### config.mk
export PLATFORM = ihp-sg13g2
export DESIGN_NAME = alu2_rr_sched_flat
export DESIGN_NICKNAME = d
export VERILOG_FILES = /design/src/rtl/alu2_pkg.sv /design/src/rtl/alu2_rr_sched_if.sv /design/src/rtl/alu2.sv /design/src/rtl/alu2_rr_sched.sv /design/src/flat_wrapper.sv
export SDC_FILE = /design/constraint.sdc
export NUM_CORES = 1
export LEC_CHECK = 0
export BUFFER_PORTS_ARGS = -buffer_cell sg13g2_buf_2
export CAP_MARGIN = 20
export CORE_UTILIZATION = 58
export CTS_CLUSTER_DIAMETER = 60
export DETAILED_ROUTE_END_ITERATION = 12
export PLACE_DENSITY = 0.86
export SLEW_MARGIN = 20
export SYNTH_ARGS = -nofsm -noshare
export SYNTH_HDL_FRONTEND = slang
export SYNTH_SLANG_ARGS = --single-unit
### constraint.sdc
create_clock -name clk -period 2.31 [get_ports clk]
set_input_delay 0.462 -clock clk [delete_from_list [all_inputs] [get_ports clk]]
set_output_delay 0.462 -clock clk [all_outputs]
set_load 0.03 [all_outputs]
### src/rtl/alu2_pkg.sv
// Shared definitions for the two-client round-robin ALU scheduler:
// ALU op codes and scheduler FSM state encodings.
package alu2_pkg;

  localparam logic [1:0] OP_ADD  = 2'b00;
  localparam logic [1:0] OP_ADDI = 2'b01;
  localparam logic [1:0] OP_AND  = 2'b10;
  localparam logic [1:0] OP_XOR  = 2'b11;

  typedef enum logic [1:0] {
    ST_IDLE = 2'b00,
    ST_EXEC = 2'b01,
    ST_DONE = 2'b10
  } state_t;

endpackage

### src/rtl/alu2_rr_sched_if.sv
// Client-side bus of the round-robin ALU scheduler: two request/operand
// channels in, grants, done pulses, shared result and status out.
interface alu2_rr_sched_if #(
  parameter int CNT_W = 8
);
  logic             req0;
  logic [3:0]       a0;
  logic [3:0]       b0;
  logic [1:0]       c0;
  logic             req1;
  logic [3:0]       a1;
  logic [3:0]       b1;
  logic [1:0]       c1;
  logic             gnt0;
  logic             gnt1;
  logic             done0;
  logic             done1;
  logic [3:0]       result;
  logic             busy;
  logic [CNT_W-1:0] op_cnt;

  // Clients drive requests and operands, observe grants and results.
  modport master (
    output req0, a0, b0, c0, req1, a1, b1, c1,
    input  gnt0, gnt1, done0, done1, result, busy, op_cnt
  );

  // The scheduler consumes requests and returns grants and results.
  modport slave (
    input  req0, a0, b0, c0, req1, a1, b1, c1,
    output gnt0, gnt1, done0, done1, result, busy, op_cnt
  );
endinterface

### src/rtl/alu2.sv
// Combinational 4-bit ALU: add, add with carry-in, AND, XOR.
// Carries out of bit 3 are discarded.
module alu2
  import alu2_pkg::*;
(
  input  logic [3:0] a,
  input  logic [3:0] b,
  input  logic [1:0] c,
  output logic [3:0] y
);

  // Select the operation by op code.
  always_comb begin
    y = 4'd0;
    case (c)
      OP_ADD:  y = a + b;
      OP_ADDI: y = a + b + 4'd1;
      OP_AND:  y = a & b;
      OP_XOR:  y = a ^ b;
      default: y = 4'd0;
    endcase
  end

endmodule

### src/rtl/alu2_rr_sched.sv
// Round-robin scheduler letting two clients share one alu2 instance.
// Each operation takes IDLE -> EXEC -> DONE; the last owner gets the
// lowest priority when both clients request at once.
module alu2_rr_sched
  import alu2_pkg::*;
#(
  parameter int CNT_W = 8
)(
  input  logic            clk,
  input  logic            rst,
  alu2_rr_sched_if.slave  bus
);

  state_t           state;
  logic             ptr;
  logic             owner;
  logic [3:0]       opa;
  logic [3:0]       opb;
  logic [1:0]       opc;
  logic [3:0]       result_q;
  logic [CNT_W-1:0] op_cnt_q;
  logic             gnt0_q;
  logic             gnt1_q;
  logic             done0_q;
  logic             done1_q;
  logic             busy_q;
  logic             pick;
  logic [3:0]       alu_y;

  // Counter increment that sticks at the all-ones value.
  function automatic logic [CNT_W-1:0] sat_inc(input logic [CNT_W-1:0] v);
    return (&v) ? v : v + 1'b1;
  endfunction

  // Single shared datapath, always fed from the latched operands.
  alu2 u_alu (
    .a (opa),
    .b (opb),
    .c (opc),
    .y (alu_y)
  );

  // Arbitration: a lone requester wins, a tie goes to the pointer.
  always_comb begin
    pick = 1'b0;
    if (bus.req0 && bus.req1) pick = ptr;
    else if (bus.req1)        pick = 1'b1;
  end

  // Scheduler FSM with operand, result, counter and output registers.
  always_ff @(posedge clk or posedge rst) begin
    if (rst) begin
      state    <= ST_IDLE;
      ptr      <= 1'b0;
      owner    <= 1'b0;
      opa      <= 4'd0;
      opb      <= 4'd0;
      opc      <= 2'd0;
      result_q <= 4'd0;
      op_cnt_q <= '0;
      gnt0_q   <= 1'b0;
      gnt1_q   <= 1'b0;
      done0_q  <= 1'b0;
      done1_q  <= 1'b0;
      busy_q   <= 1'b0;
    end else begin
      done0_q <= 1'b0;
      done1_q <= 1'b0;
      case (state)
        ST_IDLE: begin
          if (bus.req0 || bus.req1) begin
            opa    <= pick ? bus.a1 : bus.a0;
            opb    <= pick ? bus.b1 : bus.b0;
            opc    <= pick ? bus.c1 : bus.c0;
            owner  <= pick;
            gnt0_q <= ~pick;
            gnt1_q <= pick;
            busy_q <= 1'b1;
            state  <= ST_EXEC;
          end
        end
        ST_EXEC: begin
          result_q <= alu_y;
          done0_q  <= ~owner;
          done1_q  <= owner;
          state    <= ST_DONE;
        end
        ST_DONE: begin
          ptr      <= ~owner;
          op_cnt_q <= sat_inc(op_cnt_q);
          gnt0_q   <= 1'b0;
          gnt1_q   <= 1'b0;
          busy_q   <= 1'b0;
          state    <= ST_IDLE;
        end
        default: begin
          gnt0_q <= 1'b0;
          gnt1_q <= 1'b0;
          busy_q <= 1'b0;
          state  <= ST_IDLE;
        end
      endcase
    end
  end

  assign bus.gnt0   = gnt0_q;
  assign bus.gnt1   = gnt1_q;
  assign bus.done0  = done0_q;
  assign bus.done1  = done1_q;
  assign bus.result = result_q;
  assign bus.busy   = busy_q;
  assign bus.op_cnt = op_cnt_q;

endmodule

### src/flat_wrapper.sv
// flat-port wrapper written by rule: the top's interface ports become plain ports
module alu2_rr_sched_flat import alu2_pkg::*;
#(
  parameter int CNT_W = 8
)
  (clk, rst, bus_req0, bus_a0, bus_b0, bus_c0, bus_req1, bus_a1, bus_b1, bus_c1, bus_gnt0, bus_gnt1, bus_done0, bus_done1, bus_result, bus_busy, bus_op_cnt);
  alu2_rr_sched_if #(.CNT_W(CNT_W)) bus_i ();
  input  logic clk;
  input  logic rst;
  input wire logic [$bits(bus_i.req0)-1:0] bus_req0;
  input wire logic [$bits(bus_i.a0)-1:0] bus_a0;
  input wire logic [$bits(bus_i.b0)-1:0] bus_b0;
  input wire logic [$bits(bus_i.c0)-1:0] bus_c0;
  input wire logic [$bits(bus_i.req1)-1:0] bus_req1;
  input wire logic [$bits(bus_i.a1)-1:0] bus_a1;
  input wire logic [$bits(bus_i.b1)-1:0] bus_b1;
  input wire logic [$bits(bus_i.c1)-1:0] bus_c1;
  output wire logic [$bits(bus_i.gnt0)-1:0] bus_gnt0;
  output wire logic [$bits(bus_i.gnt1)-1:0] bus_gnt1;
  output wire logic [$bits(bus_i.done0)-1:0] bus_done0;
  output wire logic [$bits(bus_i.done1)-1:0] bus_done1;
  output wire logic [$bits(bus_i.result)-1:0] bus_result;
  output wire logic [$bits(bus_i.busy)-1:0] bus_busy;
  output wire logic [$bits(bus_i.op_cnt)-1:0] bus_op_cnt;
  assign bus_i.req0 = bus_req0;
  assign bus_i.a0 = bus_a0;
  assign bus_i.b0 = bus_b0;
  assign bus_i.c0 = bus_c0;
  assign bus_i.req1 = bus_req1;
  assign bus_i.a1 = bus_a1;
  assign bus_i.b1 = bus_b1;
  assign bus_i.c1 = bus_c1;
  assign bus_gnt0 = bus_i.gnt0;
  assign bus_gnt1 = bus_i.gnt1;
  assign bus_done0 = bus_i.done0;
  assign bus_done1 = bus_i.done1;
  assign bus_result = bus_i.result;
  assign bus_busy = bus_i.busy;
  assign bus_op_cnt = bus_i.op_cnt;
  alu2_rr_sched #(.CNT_W(CNT_W)) u_core (.clk(clk), .rst(rst), .bus(bus_i));
endmodule
==> flow_summary.toml, run 1 <==
[place]
numPortBuffers = 40
dp_cells = 227
gp_congestion = 0.5329
dp_hpwl_microns = 4507

[worst_hold_path]
worstHoldStart = "u_core.bus.busy$_DFFE_PP0P_"
hp-class = "flop to flop"

[setup_path]
r2r_cells = 7
rr_startpoint = "u_core.state[1]$_DFFE_PP0P_"
critPathLaunchType = "flop"
reg2reg_to = "u_core.bus.result[2]$_DFFE_PP0P_"
rrSetupSlack_ps = 1080
endpoint_kind = "flop"
crit_cells = 7
cp.arrival_ps = 1320
slowest_stage = "dfrbpq_1"
path_delay_family = "compound AO/OA/AOI/OAI gates"
critPathBufInv = 2
cp.required_ps = 2400
crit_start = "u_core.state[1]$_DFFE_PP0P_"
criticalPathCategory = "flop to flop"
crit_fanout = 8
setup.worst_path.end = "u_core.bus.result[2]$_DFFE_PP0P_"
worstPathCellList = "nand2b_2 -> inv_4 -> buf_1 -> nand2b_2 -> a221oi_1 -> a221oi_1 -> a21o_1"
critPathMaxStageDelay_ps = 230

[pwr]
ir_worst_vdd_mv = 7.288
p_leak_nw = 108.7
p_per_area_nw_per_um2 = 664.3
total_power_mw = 2.328

[timing]
max_freq_mhz = 814.8
rsz0062_at_grt = "false"
hold_ws_ps = 292.5
tightest_slew_ps = 227.5
finalSetupViolCount = 0
period_minus_slack_ps = 1227
setup-tns-final_ps = 0
hold_violations = 0
skew_ps = 3.017
slew_headroom_pct = 90.93
final_max_slew_viol_count = 0
post-route-period-util_pct = 53.13
drv_fanout = 0

[route]
dr.pass1.iters = 4
via_count = 1508
wire_per_inst_microns = 23.42
drc = 0
drt_first_iter_violations = 112
antenna_left = 0
vias_per_cell = 6.363
routed_wl_microns = 5551

[yosys]
synth_top_area_cell = "dfrbpq_1"
syn_area_sq_um = 3008
synth_nets = 206
yosysSeqAreaShare_pct = 50.49
ys_seq_elements = 31
synth.avg_cell_area_sq_um = 16.53
synth_ff_type = "dfrbpq_1"
yosysUniqueCellTypes = 32
synthCells = 182
synth.area.top_cells = "dfrbpq_1 (50%), o21ai_1 (6.0%), a22oi_1 (4.3%)"
synth_warnings = 1
yosysTopAreaCellShare_pct = 50.49

[finish]
seqCellArea_sq_um = 1519
final_cell_count_no_fill = 237
final_common_cell = "buf_2"
layout_common_cells = "buf_2 (40), dfrbpq_1 (31), o21ai_1 (20), inv_1 (16), nor2_1 (13)"
nets = 262
drive_above_1_share_pct = 25.32
syn2layout_area_growth_pct = 16.53
multi_input_area_sq_um = 1308
antenna_cells = 0
num-fill-cells = 217

[clock_network]
cts_buffers = 9
clock_latency_ps = 210
postCtsSetupBuffers = 0
path_clk_slew_ps = 40
h-tree-depth = 3
cts_buffer_depth = 2
cts_resized = 0
root_buffer = "buf_4"
cts_tree = "built"
cts.sinks = 31
ctsHoldBuffers = 0

[job]
maxCapViolations = 0

[die]
die_w_microns = 107.0
die-area_sq_um = 11450
initial_core_util_pct = 61.82
die_h_microns = 107.0
core_sq_um = 4866
std_cell_rows = 18
tap_cells = 0
io_pins = 41

[global_route]
grt_pass1_vias = 1450
track_usage_pct = 7.411
antenna_found_initial = 0
grt.overflow.total = 0
grt_pass1_wl_microns = 9014
grt_max_degree = 9

[status]
status = "finished, final reports clean"
==> state kept, by name (all words and copies together), names as in the netlist <==
register           count
u_core.opa             4
u_core.bus.busy        1
u_core.opb             4
u_core.bus.done1       1
u_core.bus.op_cnt      8
u_core.bus.gnt1        1
u_core.bus.gnt0        1
u_core.owner           1
u_core.ptr             1
u_core.bus.done0       1
u_core.bus.result      4
u_core.opc             2
u_core.state           2
==> worst min-delay path by stage <==
stage | end | cells past startpoint
4_1_cts | u_core.bus.op_cnt[2]$_DFFE_PP0P_ | 1
5_1_grt | u_core.bus.op_cnt[2]$_DFFE_PP0P_ | 1
6_report | u_core.bus.busy$_DFFE_PP0P_ | 2
2_1_floorplan | u_core.bus.done0$_DFF_PP0_ | 1
3_5_place_dp | u_core.bus.op_cnt[2]$_DFFE_PP0P_ | 1
3_3_place_gp | u_core.bus.op_cnt[2]$_DFFE_PP0P_ | 1
==> cell usage after synthesis (2+ instances only) <==
library cell	n
a22oi_1	12
xor2_1	2
o21ai_1	20
a21oi_2	2
nand2_1	10
and2_1	5
a21oi_1	11
a21o_1	5
nand3_1	8
dfrbpq_1	31
xnor2_1	6
nand2b_2	2
a221oi_1	3
inv_1	15
nor3_1	4
buf_2	3
mux2_1	4
nand2b_1	7
nor2_1	13
nor2b_1	4
buf_8	2
and3_2	2
nand3b_1	2
==> power breakdown <==
group	switching (mW)	internal [mW]
Sequential	0.152	1.06
Combinational	0.492	0.369
Clock	0.116	0.143
Total	0.759	1.57
==> kinds of logic (layout without fill, tap and decap cells) <==
| group | after synthesis | in the layout | share of synthesized area, % |
|---|---|---|---|
| muxes | 4 | 4 | 2.413 |
| buffers and inverters | 23 | 78 | 6.032 |
| DFF | 31 | 31 | 50.49 |
| and+or+nand+nor | 63 | 63 | 19.00 |
| AOI/OAI and AO/OA | 53 | 53 | 18.20 |
| xor gates and xnor gates | 8 | 8 | 3.861 |
==> per-layer routing <==
metal / GRT usage, % / vias up / wire length (microns)
Metal2: 19.70 / 690 / 2805
Metal5: 0 / - / 20
Metal4: 0 / 2 / 266
Metal3: 11.01 / 51 / 2459
Metal1: - / 765 / -
==> worst register-to-register path: stages (launching register included) <==
cell and delay [ps]:
dfrbpq_1 230, nand2b_2 230, inv_4 60, buf_1 130, nand2b_2 60, a221oi_1 140
a221oi_1 130, a21o_1 130
==> area by class of cell <==
class / count / share of cell area, %
clock buffers: 9 / 3.727
clock inverters: 1 / 0.1553
inverters: 17 / 2.847
multi-input cells: 128 / 37.32
flip-flops and latches: 31 / 43.32
repair buffers: 51 / 12.63
==> through the flow <==
| stage | util, % | setup WS, ps | cell area [sq um] |
|---|---|---|---|
| 2_1_floorplan | - | 1104 | 3008 |
| 3_3_place_gp | 69.24 | 1007 | 3369 |
| 3_5_place_dp | 69.24 | 916.8 | 3369 |
| 4_1_cts | 72.04 | 1088 | 3505 |
| 5_1_grt | 72.04 | 996.7 | 3505 |
| 6_report | 72.04 | 1083 | 3505 |
Note: power is estimated with default switching activity, not from simulation.
==> inputs of run 2 (changes only) <==
--- a/config.mk
+++ b/config.mk
@@ -7,10 +7,10 @@
 export LEC_CHECK = 0
 export BUFFER_PORTS_ARGS = -buffer_cell sg13g2_buf_2
 export CAP_MARGIN = 20
-export CORE_UTILIZATION = 58
+export CORE_UTILIZATION = 54
 export CTS_CLUSTER_DIAMETER = 60
 export DETAILED_ROUTE_END_ITERATION = 12
-export PLACE_DENSITY = 0.86
+export PLACE_DENSITY = 0.81
 export SLEW_MARGIN = 20
 export SYNTH_ARGS = -nofsm -noshare
 export SYNTH_HDL_FRONTEND = slang
==> constraint.sdc (replaced) <==
create_clock -name clk -period 1.22 [get_ports clk]
set_input_delay 0.244 -clock clk [delete_from_list [all_inputs] [get_ports clk]]
set_output_delay 0.244 -clock clk [all_outputs]
set_load 0.03 [all_outputs]
==> run 2 against run 1 <==
Against the previous run: first-iteration DRC count down 38%; sequential cell count unchanged; routed wire length down 3.7%; largest cell class unchanged; cell count up 1.3%; highest routed layer is now Metal4; critical endpoint is now u_core.opa[3]$_DFFE_PP0P_; design area up 0.67%.
==> flow_summary.toml, run 2 (synthesis results as in run 1) <==
[status]
status = "finished, final reports clean"

[clock_network]
postCtsSetupBuffers = 0
path_clk_slew_ps = 40
cts_tree = "built"
root_buffer = "buf_4"
cts.sinks = 31
cts_buffers = 9
cts_buffer_depth = 2
clock_latency_ps = 210
h-tree-depth = 3
cts_resized = 0
ctsHoldBuffers = 0

[finish]
syn2layout_area_growth_pct = 17.31
drive_above_1_share_pct = 25.42
layout_common_cells = "buf_2 (41), dfrbpq_1 (31), o21ai_1 (20), inv_1 (16)"
nets = 265
largest_reg_flops = 8
final_common_cell = "buf_2"
antenna_cells = 0

[pwr]
pwr-share-comb_pct = 37.4
pwr-share-clk_pct = 11.1
p_leak_nw = 127.7
seqPwrFrac_pct = 51.6
p_sw_mw = 1.438
p_per_area_nw_per_um2 = 1254
p_int_mw = 2.988
swShare_pct = 32.48
ir_worst_vdd_mv = 12.55
total_power_mw = 4.426

[timing]
finalSetupViolCount = 0
period_minus_slack_ps = 1078
skew_ps = 4.529
max_freq_mhz = 927.8
tightest_slew_ps = 249.1
final_max_slew_viol_count = 0
rsz0062_at_grt = "false"
slew_headroom_pct = 90.06
setup-tns-final_ps = 0
post-route-period-util_pct = 88.35
hold_violations = 0
drv_fanout = 0

[route]
dr.pass1.iters = 4
drc = 0
wire_per_inst_microns = 22.28
drt_first_iter_violations = 70
via_count = 1425
vias_per_cell = 5.938
antenna_left = 0
routed_wl_microns = 5347

[setup_path]
cp.required_ps = 1300
critPathLaunchType = "flop"
crit_start = "u_core.state[0]$_DFFE_PP0P_"
crit_fanout = 8
setup.worst_path.end = "u_core.opa[3]$_DFFE_PP0P_"
reg2reg_to = "u_core.opa[3]$_DFFE_PP0P_"
criticalPathCategory = "flop to flop"
r2r_cells = 6
rr_startpoint = "u_core.state[0]$_DFFE_PP0P_"
rrSetupSlack_ps = 140
cp.arrival_ps = 1160
endpoint_kind = "flop"

[place]
gp_congestion = 0.5503
dp_hpwl_microns = 4165
numPortBuffers = 40

[die]
die_h_microns = 109.6
core_sq_um = 5309
tap_cells = 0
die-area_sq_um = 12020
std_cell_rows = 19
io_pins = 41
initial_core_util_pct = 56.66
die_w_microns = 109.6

[global_route]
grt_pass1_wl_microns = 8733
grt.overflow.total = 0
grt_max_degree = 9
antenna_found_initial = 0
track_usage_pct = 6.525
grt_pass1_vias = 1462

[worst_hold_path]
hp-class = "input port to flop"
worstHoldStart = "bus_b0[2]"

[job]
maxCapViolations = 0
==> run 2: critical path: stages, from the launching register on <==
cell and delay (ps):
dfrbpq_1 210, nand2b_1 110, nand2b_1 110, nor2_1 150
buf_1 200, a22oi_1 110, o21ai_1 50
==> run 2: per-stage QoR <==
stage | area (sq um) | cells | setup slack (ps) | hold WS, ps | utilization, %
global placement | 3393 | 230 | 98.41 | 279.7 | 63.91
finish | 3529 | 240 | 142.2 | 229.4 | 66.47
CTS | 3529 | 240 | 141.2 | 219.6 | 66.47
floorplan | 3008 | 182 | 148.5 | 258.0 | -
detailed placement | 3393 | 230 | 88.69 | 283.6 | 63.91
global route | 3529 | 240 | 47.82 | 219.1 | 66.47
==> run 2: worst min-delay path by stage <==
stage	end	slack (ps)	cells past startpoint
after floorplan	u_core.bus.done0$_DFF_PP0_	260	1
after global placement	u_core.bus.op_cnt[2]$_DFFE_PP0P_	280	1
after detailed placement	u_core.bus.op_cnt[2]$_DFFE_PP0P_	280	1
after CTS	u_core.opa[1]$_DFFE_PP0P_	220	3
after global routing	u_core.opb[0]$_DFFE_PP0P_	220	3
final	u_core.opb[2]$_DFFE_PP0P_	230	3
==> run 2: power by group through the flow <==
stage / clock network, mW / registers [mW] / logic, mW
detailed placement: 0 / 2.30 / 1.63
global route: 0.537 / 2.33 / 1.83
global placement: 0 / 2.29 / 1.61
finish: 0.490 / 2.28 / 1.65
CTS: 0.503 / 2.29 / 1.65
floorplan: 0 / 2.40 / 1.12
==> run 2: final cells by class <==
| type | instances | area, sq um |
|---|---|---|
| clock inverter | 1 | 5.443 |
| inverter | 17 | 99.79 |
| fill | 290 | 1780 |
| timing repair buffer | 54 | 466.3 |
| sequential | 31 | 1519 |
| clock buffer | 9 | 130.6 |
| multi-input combinational | 128 | 1308 |
==> run 2: layer usage <==
layer | routed length (microns) | vias up | global-route usage [%]
Metal1 | - | 772 | -
Metal2 | 2915 | 635 | 16.81
Metal3 | 2367 | 18 | 10.10
Metal4 | 65 | 0 | 0.08026
Metal5 | 0 | - | 0
==> inputs of run 3 (changes only) <==
==> constraint.sdc (replaced) <==
create_clock -name clk -period 1.22 [get_ports clk]
set_input_delay 0.122 -clock clk [delete_from_list [all_inputs] [get_ports clk]]
set_output_delay 0.122 -clock clk [all_outputs]
set_load 0.03 [all_outputs]
==> run 3 against run 2 <==
Against the previous run: sequential cell count unchanged; sequential power about the same; fmax down 3.3%; worst hold slack worse by 130 ps; non-clock buffer count up 2; die area unchanged; critical path depth unchanged; combinational power about the same; design area up 0.41%; register-to-register slack worse by 40 ps; cell count up 0.83%; global-route usage up 0.15 points.
==> flow_summary.toml, run 3 (synthesis results as in run 1) <==
[status]
status = "finished, final reports clean"

[finish]
final_common_cell = "buf_2"
layout_common_cells = "buf_2 (41), dfrbpq_1 (31), o21ai_1 (20), inv_1 (16), buf_1 (15)"
drive_above_1_share_pct = 25.21
largest_reg_flops = 8
antenna_cells = 0
final_cell_count_no_fill = 242
syn2layout_area_growth_pct = 17.79
nets = 267

[die]
die_h_microns = 109.6
initial_core_util_pct = 56.66
die-area_sq_um = 12020
io_pins = 41
core_sq_um = 5309
die_w_microns = 109.6
tap_cells = 0
std_cell_rows = 19

[setup_path]
cp.required_ps = 1290
cp.arrival_ps = 1190
endpoint_kind = "flop"
setup.worst_path.end = "u_core.bus.result[3]$_DFFE_PP0P_"
rr_startpoint = "u_core.opc[0]$_DFFE_PP0P_"
critPathMaxStageDelay_ps = 220
critPathLaunchType = "flop"
cp_common_cell = "a21oi_1"
slowest_stage = "dfrbpq_1"
crit_fanout = 6
crit_start = "u_core.opc[0]$_DFFE_PP0P_"
reg2reg_to = "u_core.bus.result[3]$_DFFE_PP0P_"
rrSetupSlack_ps = 100
worstPathCellList = "buf_2 -> a21oi_1 -> or3_1 -> a21oi_1 -> mux2_1 -> nor3_1"
criticalPathCategory = "flop to flop"
r2r_cells = 6

[pwr]
pwr-share-comb_pct = 37.7
ir_worst_vdd_mv = 7.858
p_leak_nw = 126.7
seqPwrFrac_pct = 51.1
p_int_mw = 2.995
total_power_mw = 4.445
p_per_area_nw_per_um2 = 1254
swShare_pct = 32.61
p_sw_mw = 1.449
pwr-share-clk_pct = 11.2

[timing]
hold_ws_ps = 98.08
final_max_slew_viol_count = 0
finalSetupViolCount = 0
tightest_slew_ps = 235.8
period_minus_slack_ps = 1115
rsz0062_at_grt = "false"
skew_ps = 5.248
slew_headroom_pct = 90.60
drv_fanout = 0
post-route-period-util_pct = 91.40
max_freq_mhz = 896.8
setup-tns-final_ps = 0
hold_violations = 0

[route]
vias_per_cell = 6.004
wire_per_inst_microns = 22.58
drc = 0
via_count = 1453
drt_first_iter_violations = 56
antenna_left = 0
dr.pass1.iters = 4
routed_wl_microns = 5464

[clock_network]
cts_tree = "built"
cts_buffers = 9
path_clk_slew_ps = 40
root_buffer = "buf_4"
cts_buffer_depth = 2
ctsHoldBuffers = 0
h-tree-depth = 3
clock_latency_ps = 220
cts.sinks = 31

[place]
dp_hpwl_microns = 4224
dp_cells = 232
numPortBuffers = 40
gp_congestion = 0.5533

[global_route]
grt_pass1_vias = 1516
grt_max_degree = 9
track_usage_pct = 6.679
grt_pass1_wl_microns = 8892
antenna_found_initial = 0
grt.overflow.total = 0

[job]
maxCapViolations = 0

[worst_hold_path]
whs_path_depth = 3
hp-class = "input port to flop"
run 3: power by group through the flow:
| stage | registers [mW] | logic (mW) | clock network [mW] |
|---|---|---|---|
| finish | 2.27 | 1.68 | 0.497 |
| global route | 2.32 | 1.86 | 0.550 |
| CTS | 2.28 | 1.67 | 0.511 |
| detailed placement | 2.28 | 1.66 | 0 |
| global placement | 2.27 | 1.63 | 0 |
| floorplan | 2.40 | 1.12 | 0 |
run 3: worst max-delay path, delay by kind of cell, from the launching register on:
family / cells / cell delay [ps]
AOI/OAI and AO/OA: 2 / 150
buffers and inverters: 1 / 120
DFF: 1 / 220
muxes: 1 / 170
and+or+nand+nor: 2 / 310
run 3: worst min-delay path by stage:
stage | start | end | slack [ps]
2_1_floorplan | bus_c0[1] | u_core.opc[1]$_DFFE_PP0P_ | 250
5_1_grt | bus_c0[0] | u_core.opc[0]$_DFFE_PP0P_ | 80
4_1_cts | bus_c0[0] | u_core.opc[0]$_DFFE_PP0P_ | 90
6_report | bus_c0[0] | u_core.opc[0]$_DFFE_PP0P_ | 100
3_3_place_gp | u_core.bus.op_cnt[2]$_DFFE_PP0P_ | u_core.bus.op_cnt[2]$_DFFE_PP0P_ | 280
3_5_place_dp | u_core.bus.op_cnt[4]$_DFFE_PP0P_ | u_core.bus.op_cnt[4]$_DFFE_PP0P_ | 280
run 3: what timing repair did:
| action | 4_1_cts | 5_1_grt |
|---|---|---|
| resized for setup | 0 | 1 |
| setup endpoints to repair | 0 | 1 |
| hold endpoints to repair | 0 | 0 |
| setup buffers | 0 | 0 |
run 3: final cells by class:
cell class | count | area [sq um]
Clock buffer | 9 | 130.6
Clock inverter | 1 | 5.443
Fill cell | 288 | 1765
Inverter | 17 | 99.79
Multi-Input combinational cell | 128 | 1308
Sequential cell | 31 | 1519
Timing Repair Buffer | 56 | 480.8
run 3: stage by stage:
step	cell area (sq um)	utilization, %	setup WS [ps]
4_1_cts	3542	66.71	93.50
5_1_grt	3544	66.75	14.51
2_1_floorplan	3008	-	148.5
3_5_place_dp	3406	64.15	112.3
6_report	3544	66.75	104.9
3_3_place_gp	3406	64.15	180.1
run 3: layer usage:
| layer | track usage [%] | routed length (microns) |
|---|---|---|
| Metal5 | 0 | 0 |
| Metal4 | 0 | 89 |
| Metal2 | 17.38 | 2962 |
| Metal3 | 10.28 | 2412 |
